$ cat config.mk
export PLATFORM = ihp-sg13g2
export DESIGN_NAME = hazard_stall_forward_flat
export DESIGN_NICKNAME = d
export VERILOG_FILES = /design/src/rtl/hazard_stall_forward_if.sv /design/src/rtl/hazard_stall_forward.sv /design/src/flat_wrapper.sv
export SDC_FILE = /design/constraint.sdc
export NUM_CORES = 1
export LEC_CHECK = 0
export ABC_AREA = 1
export BUFFER_PORTS_ARGS = -buffer_cell sg13g2_buf_1
export CORE_ASPECT_RATIO = 2
export CORE_MARGIN = 30
export CORE_UTILIZATION = 35
export DETAILED_ROUTE_END_ITERATION = 7
export HOLD_SLACK_MARGIN = 0.05
export SYNTH_ARGS = -nofsm -noshare
export SYNTH_HDL_FRONTEND = slang
export SYNTH_SLANG_ARGS = --single-unit
export TNS_END_PERCENT = 1
$ cat constraint.sdc
create_clock -name clk -period 1.32 [get_ports clk]
set_clock_uncertainty 0.2 [all_clocks]
set_input_delay 0.264 -clock clk [delete_from_list [all_inputs] [get_ports clk]]
set_output_delay 0.264 -clock clk [all_outputs]
set_load 0.1 [all_outputs]
$ cat src/rtl/hazard_stall_forward_if.sv
// Hazard unit bus: D-stage timing codes in, stall/forward selects out.
// The decoder side holds the master modport, the hazard unit the slave modport.
interface hazard_stall_forward_if;
  logic [4:0] D_rs;
  logic [4:0] D_rt;
  logic [1:0] D_Tuse1;
  logic [1:0] D_Tuse2;
  logic [4:0] D_wa;
  logic [1:0] D_Tnew;
  logic       D_md;
  logic       D_md_div;
  logic       D_hilo;
  logic       stall;
  logic [1:0] fwd_D_rs;
  logic [1:0] fwd_D_rt;
  logic [1:0] fwd_E_rs;
  logic [1:0] fwd_E_rt;
  logic       fwd_M_rt;
  logic       md_busy;

  modport master (
    output D_rs, D_rt, D_Tuse1, D_Tuse2, D_wa, D_Tnew, D_md, D_md_div, D_hilo,
    input  stall, fwd_D_rs, fwd_D_rt, fwd_E_rs, fwd_E_rt, fwd_M_rt, md_busy
  );

  modport slave (
    input  D_rs, D_rt, D_Tuse1, D_Tuse2, D_wa, D_Tnew, D_md, D_md_div, D_hilo,
    output stall, fwd_D_rs, fwd_D_rt, fwd_E_rs, fwd_E_rt, fwd_M_rt, md_busy
  );
endinterface

$ cat src/rtl/hazard_stall_forward.sv
// Pipeline hazard unit: tracks in-flight destinations through E/M/W using
// Tnew/Tuse timing codes, decides stall versus forward, and runs the
// mult/div busy counter together with the HI/LO interlock.
module hazard_stall_forward #(
  parameter int MULT_LAT = 5,
  parameter int DIV_LAT  = 10
) (
  input logic                  clk,
  input logic                  reset_n,
  hazard_stall_forward_if.slave hz
);

  localparam int MAX_LAT = (DIV_LAT > MULT_LAT) ? DIV_LAT : MULT_LAT;
  localparam int CNT_W   = $clog2(MAX_LAT + 1);

  // E record
  logic [4:0]       e_wa_q, e_wa_d;
  logic [1:0]       e_tnew_q, e_tnew_d;
  logic [4:0]       e_rs_q, e_rs_d;
  logic [4:0]       e_rt_q, e_rt_d;
  logic             e_md_q, e_md_d;
  logic             e_div_q, e_div_d;
  // M record
  logic [4:0]       m_wa_q, m_wa_d;
  logic [1:0]       m_tnew_q, m_tnew_d;
  logic [4:0]       m_rt_q, m_rt_d;
  // W record
  logic [4:0]       w_wa_q, w_wa_d;
  // mult/div busy counter
  logic [CNT_W-1:0] md_cnt_q, md_cnt_d;

  logic       stall;
  logic       data_stall;
  logic       md_stall;
  logic       md_busy;
  logic [1:0] fwd_d_rs;
  logic [1:0] fwd_d_rt;
  logic [1:0] fwd_e_rs;
  logic [1:0] fwd_e_rt;
  logic       fwd_m_rt;

  // A source stalls when a producer in E or M will not have its result ready in time.
  function automatic logic data_hazard(
    input logic [4:0] addr,
    input logic [1:0] tuse,
    input logic [4:0] e_wa,
    input logic [1:0] e_tnew,
    input logic [4:0] m_wa,
    input logic [1:0] m_tnew
  );
    data_hazard = 1'b0;
    if (addr != 5'd0 && tuse != 2'd3) begin
      if (e_wa == addr && e_tnew > tuse) data_hazard = 1'b1;
      if (m_wa == addr && m_tnew > tuse) data_hazard = 1'b1;
    end
  endfunction

  // D-stage bypass select, nearest ready producer wins.
  function automatic logic [1:0] d_fwd_sel(
    input logic [4:0] addr,
    input logic [4:0] e_wa,
    input logic [1:0] e_tnew,
    input logic [4:0] m_wa,
    input logic [1:0] m_tnew,
    input logic [4:0] w_wa
  );
    d_fwd_sel = 2'd0;
    if (addr != 5'd0) begin
      if (e_wa == addr && e_tnew == 2'd0)      d_fwd_sel = 2'd1;
      else if (m_wa == addr && m_tnew == 2'd0) d_fwd_sel = 2'd2;
      else if (w_wa == addr)                   d_fwd_sel = 2'd3;
    end
  endfunction

  // E-stage bypass select, M beats W.
  function automatic logic [1:0] e_fwd_sel(
    input logic [4:0] addr,
    input logic [4:0] m_wa,
    input logic [1:0] m_tnew,
    input logic [4:0] w_wa
  );
    e_fwd_sel = 2'd0;
    if (addr != 5'd0) begin
      if (m_wa == addr && m_tnew == 2'd0) e_fwd_sel = 2'd2;
      else if (w_wa == addr)              e_fwd_sel = 2'd3;
    end
  endfunction

  // Stall decision and forwarding selects, all from the records and D inputs.
  always_comb begin
    md_busy    = (md_cnt_q != '0);
    data_stall = data_hazard(hz.D_rs, hz.D_Tuse1, e_wa_q, e_tnew_q, m_wa_q, m_tnew_q) |
                 data_hazard(hz.D_rt, hz.D_Tuse2, e_wa_q, e_tnew_q, m_wa_q, m_tnew_q);
    md_stall   = (hz.D_md | hz.D_hilo) & (md_busy | e_md_q);
    stall      = data_stall | md_stall;
    fwd_d_rs   = d_fwd_sel(hz.D_rs, e_wa_q, e_tnew_q, m_wa_q, m_tnew_q, w_wa_q);
    fwd_d_rt   = d_fwd_sel(hz.D_rt, e_wa_q, e_tnew_q, m_wa_q, m_tnew_q, w_wa_q);
    fwd_e_rs   = e_fwd_sel(e_rs_q, m_wa_q, m_tnew_q, w_wa_q);
    fwd_e_rt   = e_fwd_sel(e_rt_q, m_wa_q, m_tnew_q, w_wa_q);
    fwd_m_rt   = (m_rt_q != 5'd0) && (w_wa_q == m_rt_q);
  end

  // Next record state: D enters E unless stalled (bubble), E ages into M, M into W.
  always_comb begin
    if (stall) begin
      e_wa_d   = 5'd0;
      e_tnew_d = 2'd0;
      e_rs_d   = 5'd0;
      e_rt_d   = 5'd0;
      e_md_d   = 1'b0;
      e_div_d  = 1'b0;
    end else begin
      e_wa_d   = hz.D_wa;
      e_tnew_d = hz.D_Tnew;
      e_rs_d   = hz.D_rs;
      e_rt_d   = hz.D_rt;
      e_md_d   = hz.D_md;
      e_div_d  = hz.D_md & hz.D_md_div;
    end
    m_wa_d   = e_wa_q;
    m_tnew_d = (e_tnew_q == 2'd0) ? 2'd0 : e_tnew_q - 2'd1;
    m_rt_d   = e_rt_q;
    w_wa_d   = m_wa_q;
  end

  // Busy counter loads when a mult/div sits in E, then counts down to idle.
  always_comb begin
    md_cnt_d = md_cnt_q;
    if (e_md_q)                md_cnt_d = e_div_q ? CNT_W'(DIV_LAT) : CNT_W'(MULT_LAT);
    else if (md_cnt_q != '0)   md_cnt_d = md_cnt_q - 1'b1;
  end

  // Record and counter flops; reset empties the pipeline view and aborts any md count.
  always_ff @(posedge clk or negedge reset_n) begin
    if (!reset_n) begin
      e_wa_q   <= 5'd0;
      e_tnew_q <= 2'd0;
      e_rs_q   <= 5'd0;
      e_rt_q   <= 5'd0;
      e_md_q   <= 1'b0;
      e_div_q  <= 1'b0;
      m_wa_q   <= 5'd0;
      m_tnew_q <= 2'd0;
      m_rt_q   <= 5'd0;
      w_wa_q   <= 5'd0;
      md_cnt_q <= '0;
    end else begin
      e_wa_q   <= e_wa_d;
      e_tnew_q <= e_tnew_d;
      e_rs_q   <= e_rs_d;
      e_rt_q   <= e_rt_d;
      e_md_q   <= e_md_d;
      e_div_q  <= e_div_d;
      m_wa_q   <= m_wa_d;
      m_tnew_q <= m_tnew_d;
      m_rt_q   <= m_rt_d;
      w_wa_q   <= w_wa_d;
      md_cnt_q <= md_cnt_d;
    end
  end

  assign hz.stall    = stall;
  assign hz.fwd_D_rs = fwd_d_rs;
  assign hz.fwd_D_rt = fwd_d_rt;
  assign hz.fwd_E_rs = fwd_e_rs;
  assign hz.fwd_E_rt = fwd_e_rt;
  assign hz.fwd_M_rt = fwd_m_rt;
  assign hz.md_busy  = md_busy;

endmodule

$ cat src/flat_wrapper.sv
// flat-port wrapper written by rule: the top's interface ports become plain ports
module hazard_stall_forward_flat 
#(
  parameter int MULT_LAT = 5,
  parameter int DIV_LAT  = 10
)
  (clk, reset_n, hz_D_rs, hz_D_rt, hz_D_Tuse1, hz_D_Tuse2, hz_D_wa, hz_D_Tnew, hz_D_md, hz_D_md_div, hz_D_hilo, hz_stall, hz_fwd_D_rs, hz_fwd_D_rt, hz_fwd_E_rs, hz_fwd_E_rt, hz_fwd_M_rt, hz_md_busy);
  hazard_stall_forward_if hz_i ();
  input logic clk;
  input logic reset_n;
  input wire logic [$bits(hz_i.D_rs)-1:0] hz_D_rs;
  input wire logic [$bits(hz_i.D_rt)-1:0] hz_D_rt;
  input wire logic [$bits(hz_i.D_Tuse1)-1:0] hz_D_Tuse1;
  input wire logic [$bits(hz_i.D_Tuse2)-1:0] hz_D_Tuse2;
  input wire logic [$bits(hz_i.D_wa)-1:0] hz_D_wa;
  input wire logic [$bits(hz_i.D_Tnew)-1:0] hz_D_Tnew;
  input wire logic [$bits(hz_i.D_md)-1:0] hz_D_md;
  input wire logic [$bits(hz_i.D_md_div)-1:0] hz_D_md_div;
  input wire logic [$bits(hz_i.D_hilo)-1:0] hz_D_hilo;
  output wire logic [$bits(hz_i.stall)-1:0] hz_stall;
  output wire logic [$bits(hz_i.fwd_D_rs)-1:0] hz_fwd_D_rs;
  output wire logic [$bits(hz_i.fwd_D_rt)-1:0] hz_fwd_D_rt;
  output wire logic [$bits(hz_i.fwd_E_rs)-1:0] hz_fwd_E_rs;
  output wire logic [$bits(hz_i.fwd_E_rt)-1:0] hz_fwd_E_rt;
  output wire logic [$bits(hz_i.fwd_M_rt)-1:0] hz_fwd_M_rt;
  output wire logic [$bits(hz_i.md_busy)-1:0] hz_md_busy;
  assign hz_i.D_rs = hz_D_rs;
  assign hz_i.D_rt = hz_D_rt;
  assign hz_i.D_Tuse1 = hz_D_Tuse1;
  assign hz_i.D_Tuse2 = hz_D_Tuse2;
  assign hz_i.D_wa = hz_D_wa;
  assign hz_i.D_Tnew = hz_D_Tnew;
  assign hz_i.D_md = hz_D_md;
  assign hz_i.D_md_div = hz_D_md_div;
  assign hz_i.D_hilo = hz_D_hilo;
  assign hz_stall = hz_i.stall;
  assign hz_fwd_D_rs = hz_i.fwd_D_rs;
  assign hz_fwd_D_rt = hz_i.fwd_D_rt;
  assign hz_fwd_E_rs = hz_i.fwd_E_rs;
  assign hz_fwd_E_rt = hz_i.fwd_E_rt;
  assign hz_fwd_M_rt = hz_i.fwd_M_rt;
  assign hz_md_busy = hz_i.md_busy;
  hazard_stall_forward #(.MULT_LAT(MULT_LAT), .DIV_LAT(DIV_LAT)) u_core (.clk(clk), .reset_n(reset_n), .hz(hz_i));
endmodule
# ---- After elaboration in Yosys (flattened, before gate mapping)
# Index checks and enable logic that the tools add are counted.
dict set report totals {
  mem_bits_rw 0
  word_cells 88
  out_inout_bits 11
  memories 0
  latch_bits 0
  ff_bits 40
  romBits 0
}
dict set report op_classes {
  mux 30
  eq_ne 13
  order_cmp 4
  bitwise 6
  div 0
  shifts 0
  n_addsub 2
  multipliers 0
  n_reduce_logical 22
}
# cell count
set ops {}
lappend ops {{$eq 5x5->1} 11}
lappend ops {{$mux 2} 16}
lappend ops {{$reduce_bool 5->1} 5}
lappend ops {{$mux 5} 3}
lappend ops {{$logic_and 1x1->1} 13}
lappend ops {{$mux 4} 3}
lappend ops {{$gt 2x2->1} 4}
lappend ops {{$mux 1} 8}
lappend ops {{$logic_not 2->1} 2}
lappend ops {{$ne 2x2->1 const B} 2}
lappend ops {{$or 1x1->1} 4}
lappend ops {{$reduce_bool 4->1} 1}
lappend ops {{$sub 4x1->4 const B} 1}
lappend ops {{$and 1x1->1} 2}
lappend ops {{$reduce_bool 2->1} 1}
lappend ops {{$sub 2x1->2 const B} 1}

# ---- Depth between registers and ports, before layout
# Gate-level depths: netlist (run 1).
dict set report depth {
  word_depth 8
  mapped_depth 10
  mapped_depth_nobuf 9
}

# ---- Least setup slack after synthesis (run 1)
# OpenSTA, ideal clock, no wires.
dict set report synth_timing {
  path_kind {reg2out}
  startpoint {register u_core.w_wa_q[4]}
  endpoint {output hz_fwd_M_rt}
  t_required_ns 0.856
  path_slack_ns -0.830
  t_arrival_ns 1.686
  path_buffers 1
  stages_incl_launch_ff 5
  cell_sequence {dfrbpq_1 -> buf_2 -> xnor2_1 -> nand2_1 -> nor4_1}
}
dict set report synth_between {
  elab_chain_len 2
}
# item line_no
set synth_lines {}
lappend synth_lines {{start, declared} hazard_stall_forward.sv:28} ;# logic [4:0] w_wa_q, w_wa_d;
lappend synth_lines {{start signal, assigned} hazard_stall_forward.sv:157} ;# w_wa_q <= w_wa_d;
lappend synth_lines {{$eq 5x5->1} hazard_stall_forward.sv:100} ;# fwd_m_rt = (m_rt_q != 5'd0) && (w_wa_q == m_rt_q);
lappend synth_lines {{$logic_and 1x1->1} hazard_stall_forward.sv:100}
lappend synth_lines {{end, declared} flat_wrapper.sv:25} ;# output wire logic [$bits(hz_i.fwd_M_rt)-1:0] hz_fwd_M_rt;
# No other way between the ends.

# ---- Worst setup path after layout (run 1)
dict set report layout_timing {
  startpoint {input hz_D_rt[0]}
  endpoint {output hz_stall}
}
dict set report layout_between {
  elab_chain_len 7
}
# item line_no
set layout_lines {}
lappend layout_lines {{start, declared} flat_wrapper.sv:12} ;# input wire logic [$bits(hz_i.D_rt)-1:0] hz_D_rt;
lappend layout_lines {{$eq 5x5->1} hazard_stall_forward.sv:53} ;# if (e_wa == addr && e_tnew > tuse) data_hazard = 1'b1;
lappend layout_lines {{$logic_and 1x1->1} hazard_stall_forward.sv:53}
lappend layout_lines {{$mux 1} hazard_stall_forward.sv:53}
lappend layout_lines {{$mux 1} hazard_stall_forward.sv:54} ;# if (m_wa == addr && m_tnew > tuse) data_hazard = 1'b1;
lappend layout_lines {{$mux 1 *} hazard_stall_forward.sv:52} ;# if (addr != 5'd0 && tuse != 2'd3) begin
lappend layout_lines {{$or 1x1->1 *} hazard_stall_forward.sv:92} ;# data_stall = data_hazard(hz.D_rs, hz.D_Tuse1, e_wa_q, e_tnew_q, m_wa_q, m_tnew_q) |
lappend layout_lines {{$or 1x1->1 *} hazard_stall_forward.sv:95} ;# stall = data_stall | md_stall;
lappend layout_lines {{end, declared} flat_wrapper.sv:20} ;# output wire logic [$bits(hz_i.stall)-1:0] hz_stall;
# Mark *: on every way between the ends. The rest lies on a longest branch, timed or not.

==> results of run 1 <==
==> per-layer routing <==
| metal | routed length (um) | track usage [%] | vias to the layer above | share of wire (%) |
|---|---|---|---|---|
| Metal5 | 0 | 0 | - | 0 |
| Metal4 | 896 | 0.301 | 0 | 9.1 |
| Metal3 | 3460 | 6.05 | 97 | 35 |
| Metal2 | 5510 | 14.3 | 1009 | 56 |
| Metal1 | - | - | 1174 | - |
==> worst min path at each step <==
stage / to / slack, ps / cells after the start
finish: u_core.m_rt_q[3] / 40 / 0
detailed placement: u_core.w_wa_q[1] / 40 / 0
global route: u_core.m_rt_q[3] / 60 / 0
global placement: u_core.w_wa_q[1] / 40 / 0
CTS: u_core.m_wa_q[0] / 50 / 0
floorplan: u_core.m_wa_q[3] / 20 / 0
==> power groups by stage <==
stage	clock [mW]	sequential, mW	combinational [mW]
after global placement	0	2.19	1.79
after floorplan	0	2.15	1.09
after CTS	0.893	2.20	1.95
final	0.878	2.20	2.04
after global routing	0.944	2.22	2.18
after detailed placement	0	2.19	1.82
==> kinds of logic after synthesis <==
kind of cell    synth area share, %
xor+xnor                       12.1
simple gates                   25.1
compound gates                 7.77
buf+inv                        6.74
flops                          48.2
==> stage by stage <==
| step | hold slack (ps) | util [%] | setup WS (ps) | setup TNS, ps | std cells |
|---|---|---|---|---|---|
| detailed placement | 40.8 | 45.3 | -337 | -7380 | 379 |
| global placement | 40.2 | 45.3 | -319 | -6760 | 379 |
| floorplan | 19.3 | - | -291 | -2640 | 268 |
| finish | 39.0 | 51.8 | -293 | -3630 | 410 |
| CTS | 50.0 | 50.9 | -258 | -3300 | 410 |
| global route | 59.6 | 51.8 | -355 | -5390 | 410 |
==> layout by cell type, fill, tap and decap left out, types with 13 or more instances in the layout <==
master | netlist | final
sg13g2_xor2_1 | 17 | 17
sg13g2_buf_1 | 0 | 81
sg13g2_xnor2_1 | 17 | 17
sg13g2_inv_1 | 43 | 34
sg13g2_buf_8 | 1 | 28
sg13g2_nor2_1 | 16 | 14
sg13g2_buf_2 | 1 | 17
sg13g2_dfrbpq_1 | 40 | 24
sg13g2_nand2_1 | 39 | 35
sg13g2_dfrbpq_2 | 0 | 16
sg13g2_nor2_2 | 11 | 13
==> flip-flops by register name, summed over array words and instances (netlist names) <==
register / flops
u_core.e_rt_q: 5
u_core.e_wa_q: 5
u_core.w_wa_q: 5
u_core.e_div_q: 1
u_core.md_cnt_q: 4
u_core.m_wa_q: 5
u_core.m_rt_q: 5
u_core.e_tnew_q: 2
u_core.e_rs_q: 5
u_core.m_tnew_q: 2
u_core.e_md_q: 1
==> layout make-up <==
type	instances	area (sq um)	share of cell area [%]
clock buffers	15	256	4.31
inverters	44	258	4.34
multi-input cells	182	1970	33.2
flip-flops and latches	40	1990	33.5
repair buffers	129	1460	24.6
==> repair_timing <==
action,in CTS,in global routing
pin swaps,16,7
hold buffers,12,0
endpoints found under the hold margin,12,0
setup buffers,4,0
endpoints found under the setup margin,29,29
resized for setup,45,14
==> critical path, delay by kind of cell <==
family        cells  cell delay [ps]
simple gates      6              490
buf+inv           2              260
xor+xnor          1              120
==> Flow_metrics.wiki, run 1 <==
{| class="wikitable"
! Metric !! Value
|-
| Layout Nets || 432
|-
| Design internal power || 3.52 mW
|-
| Remaining routing DRC violations || 0
|-
| Number of buffers on the longest clock path || 2
|-
| Rel. slew slack || 89.3%
|-
| Critical Path Source || hz_D_rt[0]
|-
| Crit path capture || hz_stall
|-
| Die Outline Area || 28900 sq um
|-
| Launching element type of the critical path || input port
|-
| Area overhead of the layout relative to synthesis || 46.1%
|-
| Total wire length after detailed routing || 9860 um
|-
| TritonCTS Sinks || 40
|-
| Number of diodes || 0
|-
| Via total after detailed routing || 2280
|-
| Final std cell area, no fill || 5930 sq um
|-
| Power share of the combinational group || 39.8%
|-
| Part of the cycle the worst path needs || 122%
|-
| Post-synthesis cell area || 4060 sq um
|-
| Area leader, netlist || sg13g2_dfrbpq_1
|-
| Category of the worst setup path capture point || output port
|-
| Critical path, cell by cell || buf_1, xnor2_1, nand3_1, nor2b_2, nand2_1, nand2_1, nand2_2, nand2_2, buf_8
|-
| Clock-pin slew reported for the worst setup and hold paths after clock tree synthesis || 30 ps
|-
| Top post-synthesis cells by count || sg13g2_inv_1 (43), sg13g2_dfrbpq_1 (40), sg13g2_nand2_1 (39)
|-
| Setup slack, reg-to-reg || -70 ps
|-
| Worst min-delay path startpoint || u_core.e_rt_q[3]
|-
| Hold Crit Class || flip-flop to flip-flop
|-
| Critical-path maximum fanout || 5
|-
| Reg2reg end || u_core.e_rt_q[1]
|-
| Total half-perimeter wirelength after legalization and detailed placement || 8190 um
|-
| Clock tree from TritonCTS || done
|-
| Achievable frequency || 620 MHz
|-
| Library cell with the highest instance count after synthesis || sg13g2_inv_1
|-
| Setup Crit Path Kind || input port to output port
|-
| Total power of the final layout || 5.11 mW
|-
| Weighted congestion reported at the end of routability-driven placement || 0.521
|-
| Gate count of the mapped netlist || 268
|-
| # rows || 40
|-
| Hold Fails Final Rpt || 0
|-
| Total track usage || 4.94%
|-
| First-pass GRT wire length || 15100 um
|-
| DR iter-0 viols || 115
|-
| Taps Inserted || 0
|-
| Die Span X || 136 um
|-
| Top cell type's share of synthesized area || 48.2%
|-
| # setup viols final || 27
|-
| Overall die height || 212 um
|-
| Core Box Area || 11500 sq um
|-
| Result of the run || finished with violations
|-
| Predominant post-synthesis flop cell || sg13g2_dfrbpq_1
|-
| Area after detailed placement || 5200 sq um
|-
| Max-cap violations || 0
|-
| Largest net degree at the start of global routing || 9
|-
| Deepest level of the CTS H-tree || 3
|-
| Later-pin clock latency in the skew report || 170 ps
|-
| Via count of the first global-routing pass || 2143
|-
| Number of port buffers || 36
|-
| Leakage power || 386 nW
|-
| Global-route congestion overflow total || 0
|-
| Largest incremental delay on the critical path || 130 ps
|-
| Share of post-route cells with drive strength above 1 || 29.0%
|-
| Netlist cell types || 26
|-
| Slowest CP cell || sg13g2_buf_1
|-
| Fill cell count || 679
|-
| Number of antenna violations at the first check in global routing || 0
|-
| Switching power share of the total || 31.1%
|-
| Remaining number of nets flagged by the antenna check after routing || 0
|-
| Share of power burned in registers || 43.0%
|-
| Setup slack of the critical path after layout || -293 ps
|-
| Post-synth net total || 294
|-
| Slew Viols, Final || 0
|-
| Synthesis Warnings || 1
|-
| Arrival time at the worst endpoint || 1150 ps
|-
| Vias per cell || 5.56
|-
| Cell types occupying the most area after synthesis || sg13g2_dfrbpq_1 (48%), sg13g2_nand2_1 (7.0%), sg13g2_xnor2_1 (6.1%)
|-
| Initial standard-cell utilization of the core || 35.4%
|-
| Average routed wire per standard cell || 24.1 um
|-
| Worst IR Drop VDD || 14.7 mV
|-
| DR pass1 iterations || 4
|-
| FF-to-FF path depth || 11
|-
| Sw Pwr || 1.59 mW
|-
| Min Tclk post-route || 1610 ps
|-
| Avg Inst Size Synth || 15.2 sq um
|-
| Cts bufs inserted || 9
|-
| Top-level port count || 37
|-
| Violations in the final reports || setup timing
|-
| Total of flip-flops plus latches after synthesis || 40
|-
| Clk network pwr share || 17.2%
|-
| Portion of the post-synthesis area used by sequential elements || 48.2%
|-
| Buffer type at the clock tree root || sg13g2_buf_8
|-
| Slew @ Worst Pin || 269 ps
|-
| Power density relative to cell area || 862 nW/um^2
|-
| Reg2Reg Launch Point || u_core.e_wa_q[4]
|-
| Pins over their fanout limit || 0
|-
| Setup repair after global routing missed its margin || yes
|-
| Required time of the worst setup path || 860 ps
|}
No activity file was read; power rests on OpenSTA's default activity.
==> inputs of run 2 (changes only) <==
CORE_ASPECT_RATIO = 1.4   (was 2)
==> run 2 against run 1 <==
The run still ends with setup timing unresolved. Hold slack gained 17 ps. Clock-buffer cell count unchanged. Clock power shrank 34%. Power decreased by 9.1%. Die area decreased by 2.1%. Register-to-register slack about the same. Sequential power hardly changed. First-iteration DRC count is 11% higher.
==> Flow_metrics.wiki, run 2 (synthesis results as in run 1) <==
{| class="wikitable"
! Metric !! Value
|-
| Initial standard-cell utilization of the core || 35.9%
|-
| Pins over their fanout limit || 0
|-
| Setup repair after global routing missed its margin || yes
|-
| Number of diodes || 0
|-
| Result of the run || finished with violations
|-
| Number of antenna violations at the first check in global routing || 0
|-
| Clock-pin slew reported for the worst setup and hold paths after clock tree synthesis || 50 ps
|-
| Final std cell area, no fill || 5680 sq um
|-
| Category of the worst setup path capture point || output port
|-
| Hold-critical path depth || 0
|-
| Setup Crit Path Kind || flip-flop to output port
|-
| Rel. slew slack || 89.6%
|-
| Number of buffers on the longest clock path || 2
|-
| Violations in the final reports || setup timing
|-
| Total wire length after detailed routing || 9440 um
|-
| Number of port buffers || 36
|-
| Remaining number of nets flagged by the antenna check after routing || 0
|-
| Design internal power || 3.14 mW
|-
| Total area of multi-input combinational cells || 1940 sq um
|-
| Footprint of the flip-flops and latches || 1980 sq um
|-
| Clk network pwr share || 12.4%
|-
| Cts bufs inserted || 9
|-
| Layout Nets || 430
|-
| Most used cells in the layout excluding fill and tap cells || sg13g2_buf_1 (92), sg13g2_inv_1 (38), sg13g2_nand2_1 (34)
|-
| Average routed wire per standard cell || 23.1 um
|-
| Remaining routing DRC violations || 0
|-
| Power density relative to cell area || 819 nW/um^2
|-
| Part of the cycle the worst path needs || 124%
|-
| Clock tree from TritonCTS || done
|-
| Hold Fails Final Rpt || 0
|-
| Slew Viols, Final || 0
|-
| Slew @ Worst Pin || 262 ps
|-
| Area overhead of the layout relative to synthesis || 39.7%
|-
| Taps Inserted || 0
|-
| Worst IR Drop VDD || 14.2 mV
|-
| Most frequent standard cell in the layout excluding fill and tap cells || sg13g2_buf_1
|-
| Core Box Area || 11300 sq um
|-
| # rows || 33
|-
| Top-level port count || 37
|-
| Max-cap violations || 0
|-
| DR pass1 iterations || 4
|-
| Final Util || 50.2%
|-
| Total track usage || 4.67%
|-
| Min Tclk post-route || 1640 ps
|-
| Metal3 routed wirelength || 3460 um
|-
| Required time of the worst setup path || 860 ps
|-
| Largest net degree at the start of global routing || 9
|-
| Later-pin clock latency in the skew report || 230 ps
|-
| Wire length on Metal2 || 5640 um
|-
| Deepest level of the CTS H-tree || 3
|-
| Die Span X || 151 um
|-
| Vias per cell || 5.33
|-
| Launching element type of the critical path || flip-flop
|-
| Sw Pwr || 1.51 mW
|-
| Overall die height || 187 um
|-
| Share of post-route cells with drive strength above 1 || 22.3%
|-
| Total half-perimeter wirelength after legalization and detailed placement || 7760 um
|-
| Share of power burned in registers || 47.0%
|-
| Global-route congestion overflow total || 0
|-
| Power share of the combinational group || 40.6%
|-
| Fill cell count || 683
|-
| Setup slack of the critical path after layout || -321 ps
|-
| Hold Crit Class || flip-flop to flip-flop
|-
| Achievable frequency || 609 MHz
|-
| Via count of the first global-routing pass || 2183
|-
| Leakage power || 384 nW
|-
| Switching power share of the total || 32.4%
|-
| Buffer type at the clock tree root || sg13g2_buf_4
|-
| Arrival time at the worst endpoint || 1180 ps
|-
| Die Outline Area || 28300 sq um
|-
| Weighted congestion reported at the end of routability-driven placement || 0.508
|-
| Critical-path maximum fanout || 4
|-
| Via total after detailed routing || 2176
|-
| Area after detailed placement || 5160 sq um
|-
| FF-to-FF path depth || 11
|-
| First-pass GRT wire length || 14500 um
|-
| TritonCTS Sinks || 40
|-
| DR iter-0 viols || 128
|-
| Minimum setup slack after placement || -295 ps
|-
| Metal4 wirelength from detailed routing || 336 um
|-
| # setup viols final || 25
|}
[run 2: cell types whose count changed in the layout (fill, tap and decap cells not counted), moves of 6 or more]
cell | previous run | this run
sg13g2_buf_4 | 5 | 11
sg13g2_dfrbpq_2 | 16 | 10
sg13g2_dfrbpq_1 | 24 | 30
sg13g2_buf_8 | 28 | 17
sg13g2_buf_1 | 81 | 92
[run 2: stage by stage]
stage | std cells | total power, mW | hold WS [ps] | setup TNS, ps
finish | 408 | 4.65 | 55.5 | -3470
global route | 408 | 4.86 | 69.0 | -6090
CTS | 408 | 4.66 | 54.0 | -3750
detailed placement | 378 | 3.97 | 40.2 | -6430
global placement | 378 | 3.95 | 40.7 | -6000
floorplan | 268 | 3.24 | 19.3 | -2640
[run 2: worst max-delay path: stages (launching register included)]
cell	delay, ps
sg13g2_dfrbpq_2	220
sg13g2_buf_1	90
sg13g2_xnor2_1	90
sg13g2_nand2_1	60
sg13g2_nor2b_1	80
sg13g2_nand3_1	150
sg13g2_nand2_2	60
sg13g2_a21oi_2	80
sg13g2_buf_8	120
[run 2: worst paths after layout]
kind,startpoint,endpoint,slack [ps]
setup / recovery,u_core.m_wa_q[4],hz_fwd_D_rs[0],-320
hold / removal,u_core.e_rt_q[2],u_core.m_rt_q[2],60
setup reg to reg,u_core.m_wa_q[4],u_core.e_rt_q[1],-60
hold reg to reg,u_core.e_rt_q[2],u_core.m_rt_q[2],60
max in group asynchronous,reset_n,u_core.e_rs_q[3],500
min in group asynchronous,reset_n,u_core.e_div_q,130
[run 2: per-layer routing]
metal / track usage [%] / vias up / share of wire (%)
Metal2: 12.7 / 947 / 60
Metal3: 6.45 / 57 / 37
Metal1: - / 1172 / -
Metal4: 0.126 / 0 / 3.6
Metal5: 0 / - / 0
[run 2: what timing repair did]
item | in CTS | in global routing
hold buffers | 10 | 0
gates resized for setup | 28 | 2
hold endpoints to repair | 10 | 0
endpoints found under the setup margin | 29 | 29
setup buffers | 5 | 0
pin swaps | 12 | 1
[run 2: power groups by stage]
stage	Combinational [mW]	Sequential (mW)	Clock, mW
5_1_grt	2.02	2.21	0.630
6_report	1.89	2.18	0.578
2_1_floorplan	1.09	2.15	0
3_5_place_dp	1.78	2.19	0
4_1_cts	1.89	2.18	0.588
3_3_place_gp	1.76	2.19	0
[run 2: final cells by class]
class	instances	share of cell area [%]
inverters	44	4.48
flip-flops and latches	40	34.8
clock buffers	15	3.07
repair buffers	127	23.4
multi-input cells	182	34.2
==> inputs of run 3 (changes only) <==
clock period = 1.8 ns   (was 1.32 ns; I/O delays follow)
==> run 3 against run 2 <==
The flow now finishes without violations. Clock-buffer cell count is 6 lower. Sequential power is 27% lower. Utilization is 5.0 points lower. Flip-flop and latch count stayed put. Hold slack worse by 9.5 ps. Critical path depth stayed put. Critical path type is now input port to output port. Critical endpoint unchanged.
==> Flow_metrics.wiki, run 3 (synthesis results as in run 1) <==
{| class="wikitable"
! Metric !! Value
|-
| Later-pin clock latency in the skew report || 220 ps
|-
| # setup viols final || 0
|-
| Weighted congestion reported at the end of routability-driven placement || 0.512
|-
| Critical path, cell by cell || buf_1, xnor2_1, nand2_1, nor2b_1, nand3_1, nand2_1, a21oi_2, buf_8
|-
| Total track usage || 4.27%
|-
| Remaining routing DRC violations || 0
|-
| Launching element type of the critical path || input port
|-
| Metal3 routed wirelength || 3400 um
|-
| Buffer type at the clock tree root || sg13g2_buf_4
|-
| Critical-path maximum fanout || 4
|-
| Total power of the final layout || 3.22 mW
|-
| Clock tree from TritonCTS || done
|-
| Hold Crit Class || flip-flop to flip-flop
|-
| Smallest hold slack || 46.1 ps
|-
| Via total after detailed routing || 2054
|-
| Top-level port count || 37
|-
| Initial standard-cell utilization of the core || 35.9%
|-
| DR iter-0 viols || 174
|-
| Most frequent standard cell in the layout excluding fill and tap cells || sg13g2_buf_1
|-
| Leakage power || 408 nW
|-
| Vias per cell || 5.80
|-
| Average routed wire per standard cell || 25.5 um
|-
| Taps Inserted || 0
|-
| Area overhead of the layout relative to synthesis || 25.8%
|-
| Pins over their fanout limit || 0
|-
| Min Tclk post-route || 1760 ps
|-
| Total half-perimeter wirelength after legalization and detailed placement || 7040 um
|-
| Die Span X || 151 um
|-
| Largest incremental delay on the critical path || 150 ps
|-
| Final Util || 45.1%
|-
| Slew @ Worst Pin || 425 ps
|-
| Placed cell count || 329
|-
| DR pass1 iterations || 4
|-
| Part of the cycle the worst path needs || 97.8%
|-
| Die Outline Area || 28300 sq um
|-
| Cell Count, Final, Fillers Out || 354
|-
| Largest net degree at the start of global routing || 9
|-
| Required time of the worst setup path || 1240 ps
|-
| Total wire length after detailed routing || 9020 um
|-
| Cts bufs inserted || 9
|-
| Category of the worst setup path capture point || output port
|-
| Achievable frequency || 568 MHz
|-
| Number of buffers on the longest clock path || 2
|-
| Metal4 wirelength from detailed routing || 515 um
|-
| Area after detailed placement || 4670 sq um
|-
| Deepest level of the CTS H-tree || 3
|-
| Slew Viols, Final || 0
|-
| Overall die height || 187 um
|-
| Setup repair after global routing missed its margin || yes
|-
| Hold Fails Final Rpt || 0
|-
| Power density relative to cell area || 629 nW/um^2
|-
| Via count of the first global-routing pass || 1900
|-
| Clock-pin slew reported for the worst setup and hold paths after clock tree synthesis || 40 ps
|-
| Core Box Area || 11300 sq um
|-
| Rel. slew slack || 83.1%
|-
| Arrival time at the worst endpoint || 1200 ps
|-
| Fill cell count || 725
|-
| First-pass GRT wire length || 13000 um
|-
| TritonCTS Sinks || 40
|-
| Number of antenna violations at the first check in global routing || 0
|-
| Remaining number of nets flagged by the antenna check after routing || 0
|-
| Worst path most repeated cell || sg13g2_nand2_1
|-
| Most used cells in the layout excluding fill and tap cells || sg13g2_buf_1 (48), sg13g2_nand2_1 (39), sg13g2_inv_1 (36)
|-
| Number of port buffers || 36
|-
| Result of the run || finished, final reports clean
|-
| Number of diodes || 0
|-
| Share of post-route cells with drive strength above 1 || 24.3%
|-
| # rows || 33
|-
| Max-cap violations || 0
|-
| Setup Crit Path Kind || input port to output port
|-
| Layout Nets || 382
|-
| Slowest CP cell || sg13g2_nand3_1
|-
| Final std cell area, no fill || 5110 sq um
|-
| Wire length on Metal2 || 5100 um
|-
| Global-route congestion overflow total || 0
|-
| Worst IR Drop VDD || 5.01 mV
|}
[run 3: worst paths after layout]
kind	from	to	slack, ps	cells after the start
max	hz_D_rs[3]	hz_fwd_D_rs[0]	40	8
min	u_core.e_wa_q[1]	u_core.m_wa_q[1]	50	0
max reg2reg	u_core.m_wa_q[4]	u_core.e_rt_q[3]	340	10
min reg2reg	u_core.e_wa_q[1]	u_core.m_wa_q[1]	50	0
max in group asynchronous	reset_n	u_core.e_wa_q[1]	800	3
min in group asynchronous	reset_n	u_core.md_cnt_q[3]	270	1
[run 3: power by group]
group / total (mW) / switching [mW] / internal, mW
clock: 0.373 / 0.190 / 0.183
combinational: 1.24 / 0.752 / 0.488
sequential: 1.60 / 0.119 / 1.48
total: 3.22 / 1.06 / 2.15
[run 3: timing repair]
| action | 4_1_cts | 5_1_grt |
|---|---|---|
| hold endpoints to repair | 2 | 1 |
| gates resized for setup | 9 | 36 |
| hold buffers | 2 | 1 |
| setup endpoints to repair | 9 | 10 |
| pin swaps | 1 | 13 |
| setup buffers | 0 | 13 |
[run 3: area by class of cell]
cell class | count | area, sq um | share of cell area [%]
timing repair buffer | 79 | 813 | 15.9
inverter | 44 | 258 | 5.04
multi-input combinational | 182 | 1930 | 37.8
clock buffer | 9 | 131 | 2.56
sequential | 40 | 1980 | 38.7
[run 3: per-stage QoR]
stage	TNS [ps]	worst slack (ps)
6_report	0	39.2
5_1_grt	-245	-48.9
2_1_floorplan	-977	-305
4_1_cts	-6.29	-6.29
3_3_place_gp	0	9.13
3_5_place_dp	-10.7	-10.7
[run 3: critical path: cells and delay by family]
kind | cells | cell delay, ps
simple gates | 4 | 420
compound gates | 1 | 80
buf+inv | 2 | 230
xor+xnor | 1 | 120
[run 3: routing by layer]
metal   global-route usage, %  part of all wire (%)  up-vias
Metal5                      0                 0.055        -
Metal4                  0.283                   5.7        4
Metal3                   5.88                    38       81
Metal2                   11.5                    57      897
Metal1                      -                     -     1072
